## src/rtl/fd_pkg.sv

```systemverilog
// Shared types and constants for the FAST-9 circle window front end:
// FSM state encoding, pixel/circle sizes and the radius-3 circle tap table.
package fd_pkg;

    localparam int PIX_W    = 8;
    localparam int CIRCLE_N = 16;
    localparam int WIN      = 7;
    localparam int LB_ROWS  = WIN - 1;
    localparam int CTR      = WIN / 2;

    typedef enum logic [1:0] {
        ST_FILL   = 2'd0,
        ST_STREAM = 2'd1,
        ST_DONE   = 2'd2
    } fd_state_e;

    // Bresenham circle p0..p15, clockwise from straight up, offsets from the centre.
    localparam int CIRCLE_DX [CIRCLE_N] = '{ 0,  1,  2,  3, 3, 3, 2, 1, 0, -1, -2, -3, -3, -3, -2, -1};
    localparam int CIRCLE_DY [CIRCLE_N] = '{-3, -3, -2, -1, 0, 1, 2, 3, 3,  3,  2,  1,  0, -1, -2, -3};

endpackage

```

## src/rtl/fd_line_buffer.sv

```systemverilog
// Six-row line buffer stored as one wide word per column: combinational
// read with write on the same address, so a read returns the pre-write contents.
module fd_line_buffer #(
    parameter int DEPTH  = 64,
    parameter int ADDR_W = 6,
    parameter int DATA_W = 48
) (
    input  logic              clk,
    input  logic              i_en,
    input  logic [ADDR_W-1:0] i_addr,
    input  logic [DATA_W-1:0] i_wdata,
    output logic [DATA_W-1:0] o_rdata
);

    logic [DATA_W-1:0] r_mem [DEPTH];

    assign o_rdata = r_mem[i_addr];

    always_ff @(posedge clk) begin
        if (i_en) begin
            r_mem[i_addr] <= i_wdata;
        end
    end

endmodule

```

## src/rtl/fd_circle_window.sv

```systemverilog
// Raster-stream 7x7 window that emits each interior centre pixel with its 16
// radius-3 circle neighbours. Optional outLast flag under FD_WINDOW_LAST_EN.
module fd_circle_window
    import fd_pkg::*;
#(
    parameter int IMG_WIDTH  = 64,
    parameter int IMG_HEIGHT = 64,
    parameter int COORD_W    = 10
) (
    input  logic                      clk,
    input  logic                      reset,
    input  logic [PIX_W-1:0]          pixIn,
    input  logic                      pixValid,
    output logic                      pixReady,
    output logic [PIX_W-1:0]          refPixel,
    output logic [CIRCLE_N*PIX_W-1:0] adjPixel,
    output logic [COORD_W-1:0]        centerX,
    output logic [COORD_W-1:0]        centerY,
    output logic                      outValid,
    input  logic                      outReady,
    output logic                      frameDone,
`ifdef FD_WINDOW_LAST_EN
    output logic                      outLast,
`endif
    output fd_state_e                 dbgState
);

    localparam int LB_AW = (IMG_WIDTH > 1) ? $clog2(IMG_WIDTH) : 1;
    localparam int LB_W  = LB_ROWS * PIX_W;
    localparam logic [COORD_W-1:0] LAST_COL   = COORD_W'(IMG_WIDTH - 1);
    localparam logic [COORD_W-1:0] LAST_ROW   = COORD_W'(IMG_HEIGHT - 1);
    localparam logic [COORD_W-1:0] FILL_ROW   = COORD_W'(WIN - 2);
    localparam logic [COORD_W-1:0] FIRST_EMIT = COORD_W'(WIN - 1);
    localparam logic [COORD_W-1:0] ONE        = COORD_W'(1);
    localparam logic [COORD_W-1:0] HALF       = COORD_W'(CTR);

    fd_state_e                 r_state;
    logic [COORD_W-1:0]        r_col;
    logic [COORD_W-1:0]        r_row;
    logic [PIX_W-1:0]          r_win [WIN][WIN];
    logic [PIX_W-1:0]          w_win [WIN][WIN];
    logic [LB_W-1:0]           w_lb_rd;
    logic [LB_W-1:0]           w_lb_wr;
    logic                      w_accept;
    logic                      w_emit;
    logic                      w_last_col;
    logic                      w_last_pix;
    logic [PIX_W-1:0]          w_ref;
    logic [CIRCLE_N*PIX_W-1:0] w_adj;

    assign pixReady   = (r_state != ST_DONE) && (!outValid || outReady);
    assign w_accept   = pixValid && pixReady;
    assign w_last_col = (r_col == LAST_COL);
    assign w_last_pix = w_last_col && (r_row == LAST_ROW);
    // STREAM implies row >= 6; the column gate keeps stale left columns out.
    assign w_emit     = w_accept && (r_state == ST_STREAM) && (r_col >= FIRST_EMIT);
    assign dbgState   = r_state;

    // Slot k holds row (r-6+k); shifting drops the oldest row and appends pixIn.
    assign w_lb_wr = {pixIn, w_lb_rd[LB_W-1:PIX_W]};

    fd_line_buffer #(
        .DEPTH  (IMG_WIDTH),
        .ADDR_W (LB_AW),
        .DATA_W (LB_W)
    ) u_line_buffer (
        .clk     (clk),
        .i_en    (w_accept),
        .i_addr  (r_col[LB_AW-1:0]),
        .i_wdata (w_lb_wr),
        .o_rdata (w_lb_rd)
    );

    // Window as it will be after this cycle; row 0 is the oldest, column 6 the newest.
    always_comb begin
        for (int r = 0; r < WIN; r++) begin
            for (int c = 0; c < WIN; c++) begin
                w_win[r][c] = r_win[r][c];
            end
        end
        if (w_accept) begin
            for (int r = 0; r < WIN; r++) begin
                for (int c = 0; c < WIN - 1; c++) begin
                    w_win[r][c] = r_win[r][c+1];
                end
            end
            for (int k = 0; k < LB_ROWS; k++) begin
                w_win[k][WIN-1] = w_lb_rd[k*PIX_W +: PIX_W];
            end
            w_win[WIN-1][WIN-1] = pixIn;
        end
    end

    always_comb begin
        w_ref = w_win[CTR][CTR];
        w_adj = '0;
        for (int i = 0; i < CIRCLE_N; i++) begin
            w_adj[(CIRCLE_N-1-i)*PIX_W +: PIX_W] = w_win[CTR + CIRCLE_DY[i]][CTR + CIRCLE_DX[i]];
        end
    end

    always_ff @(posedge clk) begin
        r_win <= w_win;
    end

    always_ff @(posedge clk) begin
        if (reset) begin
            r_state   <= ST_FILL;
            r_col     <= '0;
            r_row     <= '0;
            outValid  <= 1'b0;
            refPixel  <= '0;
            adjPixel  <= '0;
            centerX   <= '0;
            centerY   <= '0;
            frameDone <= 1'b0;
`ifdef FD_WINDOW_LAST_EN
            outLast   <= 1'b0;
`endif
        end else begin
            frameDone <= 1'b0;
            case (r_state)
                ST_FILL: begin
                    if (w_accept && w_last_col && (r_row == FILL_ROW)) begin
                        r_state <= ST_STREAM;
                    end
                end
                ST_STREAM: begin
                    if (w_accept && w_last_pix) begin
                        r_state   <= ST_DONE;
                        frameDone <= 1'b1;
                    end
                end
                ST_DONE: begin
                    r_state <= ST_FILL;
                end
                default: begin
                    r_state <= ST_FILL;
                end
            endcase

            if (w_accept) begin
                if (w_last_col) begin
                    r_col <= '0;
                    r_row <= (r_row == LAST_ROW) ? '0 : r_row + ONE;
                end else begin
                    r_col <= r_col + ONE;
                end
            end

            if (w_emit) begin
                outValid <= 1'b1;
                refPixel <= w_ref;
                adjPixel <= w_adj;
                centerX  <= r_col - HALF;
                centerY  <= r_row - HALF;
`ifdef FD_WINDOW_LAST_EN
                outLast  <= w_last_pix;
`endif
            end else if (outReady) begin
                outValid <= 1'b0;
            end
        end
    end

endmodule

```

## config.mk

```make
export PLATFORM = asap7
export DESIGN_NAME = fd_circle_window
export DESIGN_NICKNAME = d
export VERILOG_FILES = /design/src/rtl/fd_pkg.sv /design/src/rtl/fd_line_buffer.sv /design/src/rtl/fd_circle_window.sv
export SDC_FILE = /design/constraint.sdc
export NUM_CORES = 2
export LEC_CHECK = 0
export BUFFER_PORTS_ARGS = -buffer_cell BUFx4_ASAP7_75t_R
export CORE_UTILIZATION = 40
export CORNER = TC
export CTS_BUF_LIST = BUFx8_ASAP7_75t_R
export CTS_CLUSTER_SIZE = 16
export DETAILED_ROUTE_END_ITERATION = 10
export PLACE_DENSITY = 0.69
export SYNTH_ARGS = -nofsm -noshare
export SYNTH_HDL_FRONTEND = slang
export SYNTH_SLANG_ARGS = --single-unit
```

## constraint.sdc

```tcl
# times in ps, capacitances in fF
create_clock -name clk -period 569 [get_ports clk]
set_input_delay 56.9 -clock clk [delete_from_list [all_inputs] [get_ports clk]]
set_output_delay 56.9 -clock clk [all_outputs]
set_load 2 [all_outputs]
```

==> results_tabular.tex <==
\begin{tabular}{lr}
\hline
Metric & Value \\
\hline
\multicolumn{2}{l}{\textbf{Finish}} \\
\quad Reg area & 1050 um2 \\
\quad Fill count & 27404 \\
\quad Final core utilization & 42.10\% \\
\quad Final design instance area without fill & 2465 um2 \\
\quad Share of layout cells above drive strength 1 & 31.43\% \\
\quad Antenna cell count & 0 \\
\quad Number of nets in the finished design & 18054 \\
\quad Area taken by multi-input logic gates & 1099 um2 \\
\quad Relative area change from synthesis to final layout & 4.806\% \\
\multicolumn{2}{l}{\textbf{Power and ir drop}} \\
\quad Switching power & 4.909 mW \\
\quad Clock power frac & 34.2\% \\
\quad Combinational Power Share & 17.8\% \\
\quad Proportion of total power due to net switching & 27.46\% \\
\quad Internal Dissipation & 12.96 mW \\
\quad Part of the total power dissipated in sequential elements & 47.9\% \\
\quad Pwr per Cell Area & 7252 nW/um2 \\
\quad Static power due to leakage & 2492 nW \\
\quad Worst IR Drop VDD & 3.181 mV \\
\multicolumn{2}{l}{\textbf{Die}} \\
\quad Site row count & 283 \\
\quad Area of the core & 5855 um2 \\
\quad Floorplan die width & 78.68 um \\
\quad Overall die area & 6190 um2 \\
\quad I/O Pins & 173 \\
\quad Die H & 78.68 um \\
\quad Starting utilization of the core area & 40.17\% \\
\multicolumn{2}{l}{\textbf{Timing}} \\
\quad Slack of the critical path & -33.68 ps \\
\quad Number of pins exceeding their max-slew limit in the final report & 9 \\
\quad Final setup skew & 13.28 ps \\
\quad Share of the clock period used by the worst path & 105.9\% \\
\quad Time the final worst path needs with I/O delays and setup & 602.7 ps \\
\quad Final hold violation count & 0 \\
\quad Peak Freq & 1659 MHz \\
\quad Final Hold Slack & 31.52 ps \\
\quad Transition time at the pin with the least slew margin & 321.8 ps \\
\quad Headroom to the max-slew limit & -0.5471\% \\
\quad Setup violators final & 412 \\
\quad Setup repair after global routing missed its margin & true \\
\multicolumn{2}{l}{\textbf{Place}} \\
\quad Routability Congestion & 0.5987 \\
\quad Placement Cell Area & 2349 um2 \\
\quad Port buffer count & 172 \\
\quad Worst slack, placed & 0.1448 ps \\
\quad HPWL after detailed placement & 39.40 mm \\
\multicolumn{2}{l}{\textbf{Route}} \\
\quad Total Wirelength & 63.02 mm \\
\quad DR pass1 iterations & 6 \\
\quad Number of routed nets with antenna violations & 0 \\
\quad Total via count in the routed design & 165431 \\
\quad Routed wire length on M3 & 29.85 mm \\
\quad Routed wire length on M4 & 8.861 mm \\
\quad Post-route DRC violation count & 0 \\
\quad DR WL/cell & 3.254 um \\
\quad M2 Wirelength & 23.04 mm \\
\quad Via-to-Cell Ratio & 8.540 \\
\quad 1st-iter DRT viols & 4038 \\
\multicolumn{2}{l}{\textbf{Worst setup path}} \\
\quad Critical path startpoint category & flip-flop \\
\quad Type of the setup path with the least slack & flip-flop to flip-flop \\
\quad Required time of the worst setup path & 703 ps \\
\quad Critical path capture point type & flip-flop \\
\quad Length in cells of the worst reg-to-reg path & 9 \\
\quad Max Fanout on Critical Path & 48 \\
\quad Endpoint arrival time on the critical path & 737 ps \\
\multicolumn{2}{l}{\textbf{Synthesis}} \\
\quad Post-synthesis cell area & 2352 um2 \\
\quad Distinct cells, synth & 38 \\
\quad Synth Flop Type & DFFHQNx1\_ASAP7\_75t\_R \\
\quad Warning count from the yosys run & 1 \\
\quad Flip-flop and latch count after synthesis & 3602 \\
\quad Share of synthesized area occupied by flip-flops and latches & 44.66\% \\
\quad Share of flip-flops with an asynchronous set or reset & 0\% \\
\quad Syn Nets & 18434 \\
\quad Gate count of the mapped netlist & 18422 \\
\quad Synthesized area per cell & 0.1277 um2 \\
\multicolumn{2}{l}{\textbf{Global routing}} \\
\quad Combined global-route utilization of all metal layers & 11.64\% \\
\quad Remaining global-route overflow & 0 \\
\quad Wire length of the first global-routing pass & 89.06 mm \\
\quad Maximum number of pins on one net before global-route repair & 187 \\
\quad Via count of the first global-routing pass & 139164 \\
\multicolumn{2}{l}{\textbf{Hold path}} \\
\quad Number of cells on the worst hold path & 6 \\
\quad Worst min-delay path category & primary input to flip-flop \\
\multicolumn{2}{l}{\textbf{Run}} \\
\quad Max Cap Viol & 0 \\
\multicolumn{2}{l}{\textbf{Clocking}} \\
\quad Number of buffers created by CTS & 423 \\
\quad Maximum number of buffers from clock root to sink & 4 \\
\quad Total number of H-tree levels & 5 \\
\quad Clock transition at path regs & 17 ps \\
\quad Total clock sinks & 3602 \\
\quad CTS Root Buffer Type & BUFx8\_ASAP7\_75t\_R \\
\quad TritonCTS clock tree & done \\
\quad Clock latency of the later-clocked register in the worst-skew pair & 149 ps \\
\multicolumn{2}{l}{\textbf{Outcome}} \\
\quad Violations in the final reports & max-slew violations, negative setup slack \\
\quad Status & finished, violations left \\
\hline
\end{tabular}
==> final cells by class <==
cell class	instances	area share [%]
Clock buffer	553	3.926
Clock inverter	208	0.4892
Inverter	1540	2.744
Multi-Input combinational cell	11504	44.58
Sequential cell	3602	42.62
Tap cell	993	1.175
Timing Repair Buffer	971	4.470
==> layer usage <==
layer  vias to the layer above  part of all wire (%)  track usage [%]
M7                           -                 0.025          0.02557
M6                           2                 0.041          0.03861
M5                           8                   1.9            1.539
M4                        1003                    14            3.689
M3                       11570                    47            23.56
M2                       92483                    37            27.78
M1                       60365                     -                -
==> worst max-delay path, cell delays in order (launching register included) <==
cell and delay (ps):
DFFHQNx3_ASAP7_75t_R 87, BUFx3_ASAP7_75t_R 33, AND2x2_ASAP7_75t_R 33, BUFx10_ASAP7_75t_R 33
OA211x2_ASAP7_75t_R 84, OR4x1_ASAP7_75t_R 45, AO33x2_ASAP7_75t_R 50, AO221x2_ASAP7_75t_R 45
BUFx4f_ASAP7_75t_R 33, AO32x1_ASAP7_75t_R 55
==> path summary, 6_finish.rpt <==
kind                                            from                               endpoint  slack (ps)
worst min-delay path                        pixIn[1]  u_line_buffer.r_mem[30][41]$_DFFE_PP_          32
worst max register to register             flip-flop             adjPixel[100]$_SDFFE_PP0P_         -34
worst min register to register  r_win[124]$_DFFE_PP_                   r_win[132]$_DFFE_PP_          45
worst max-delay path                       flip-flop             adjPixel[100]$_SDFFE_PP0P_         -34
==> flip-flops by register name, summed over array words and instances, names as in the netlist, named ones only <==
| signal | cells |
|---|---|
| r_row | 10 |
| centerY | 10 |
| u_line_buffer.r_mem | 3072 |
| centerX | 10 |
| dbgState | 2 |
| r_win | 344 |
| frameDone | 1 |
| adjPixel | 128 |
| outValid | 1 |
| refPixel | 8 |
| r_col | 10 |
==> cells in the final DEF (no fill, tap or decap), types with 322 or more instances in the layout <==
master                instances
AOI21x1_ASAP7_75t_R         322
NOR2x1_ASAP7_75t_R         1380
BUFx8_ASAP7_75t_R           553
OA211x2_ASAP7_75t_R        1525
OA21x2_ASAP7_75t_R         1254
INVx1_ASAP7_75t_R          1680
DFFHQNx1_ASAP7_75t_R       3597
NAND2x1_ASAP7_75t_R        2183
BUFx3_ASAP7_75t_R           420
AO21x1_ASAP7_75t_R         2630
AND2x2_ASAP7_75t_R         1145
==> synth_stat cells, types with 6 or more instances <==
cell type	instances	area share, %
AND2x2_ASAP7_75t_R	1148	4.3
AND3x1_ASAP7_75t_R	206	0.77
AND4x1_ASAP7_75t_R	26	0.11
AO21x1_ASAP7_75t_R	2630	9.8
AO221x1_ASAP7_75t_R	25	0.15
AO32x1_ASAP7_75t_R	32	0.16
AO33x2_ASAP7_75t_R	38	0.24
AOI211x1_ASAP7_75t_R	52	0.39
AOI21x1_ASAP7_75t_R	322	1.6
BUFx2_ASAP7_75t_R	1506	4.7
BUFx3_ASAP7_75t_R	219	0.81
BUFx4f_ASAP7_75t_R	32	0.16
BUFx6f_ASAP7_75t_R	15	0.093
DFFHQNx1_ASAP7_75t_R	3602	45
INVx1_ASAP7_75t_R	1539	2.9
NAND2x1_ASAP7_75t_R	2183	8.1
NAND3x1_ASAP7_75t_R	9	0.061
NOR2x1_ASAP7_75t_R	1381	5.1
OA211x2_ASAP7_75t_R	1525	7.6
OA21x2_ASAP7_75t_R	1254	5.4
OA33x2_ASAP7_75t_R	19	0.12
OAI21x1_ASAP7_75t_R	20	0.099
OR2x2_ASAP7_75t_R	157	0.58
OR3x1_ASAP7_75t_R	160	0.60
OR4x1_ASAP7_75t_R	254	1.1
OR5x1_ASAP7_75t_R	23	0.11
XNOR2x2_ASAP7_75t_R	12	0.082
XOR2x2_ASAP7_75t_R	6	0.041
==> power by group through the flow <==
stage                     registers [mW]  clock network [mW]  logic [mW]
after global placement              8.80                   0        3.10
after CTS                           8.57                6.11        3.12
after floorplan                     8.76                   0        2.63
after global routing                8.59                6.37        3.30
final                               8.57                6.12        3.19
after detailed placement            8.80                   0        3.10
==> through the flow <==
step | TNS (ps) | cells | power (mW)
finish | -3898 | 19371 | 17.87
global route | -231.1 | 19371 | 18.26
detailed placement | 0 | 18556 | 11.91
floorplan | 0 | 18422 | 11.38
CTS | 0 | 19360 | 17.81
global placement | 0 | 18556 | 11.90
==> cells by family after synthesis <==
logic type,after synthesis,share of synthesized area (%)
AOI/OAI and AO/OA,5935,25.68
and+or+nand+nor,5551,20.89
DFF,3602,44.66
buffers and inverters,3316,8.644
xor gates and xnor gates,18,0.1228
==> repair_timing <==
item                                    in CTS  in global routing
endpoints found under the setup margin      17                733
hold buffers                                43                  0
hold endpoints to repair                   320                  0
setup buffers                                0                  8
pin swaps                                    1                 23
resized for setup                            3                 51
cloned                                       0                  2
Note: power is estimated with default switching activity, not from simulation.
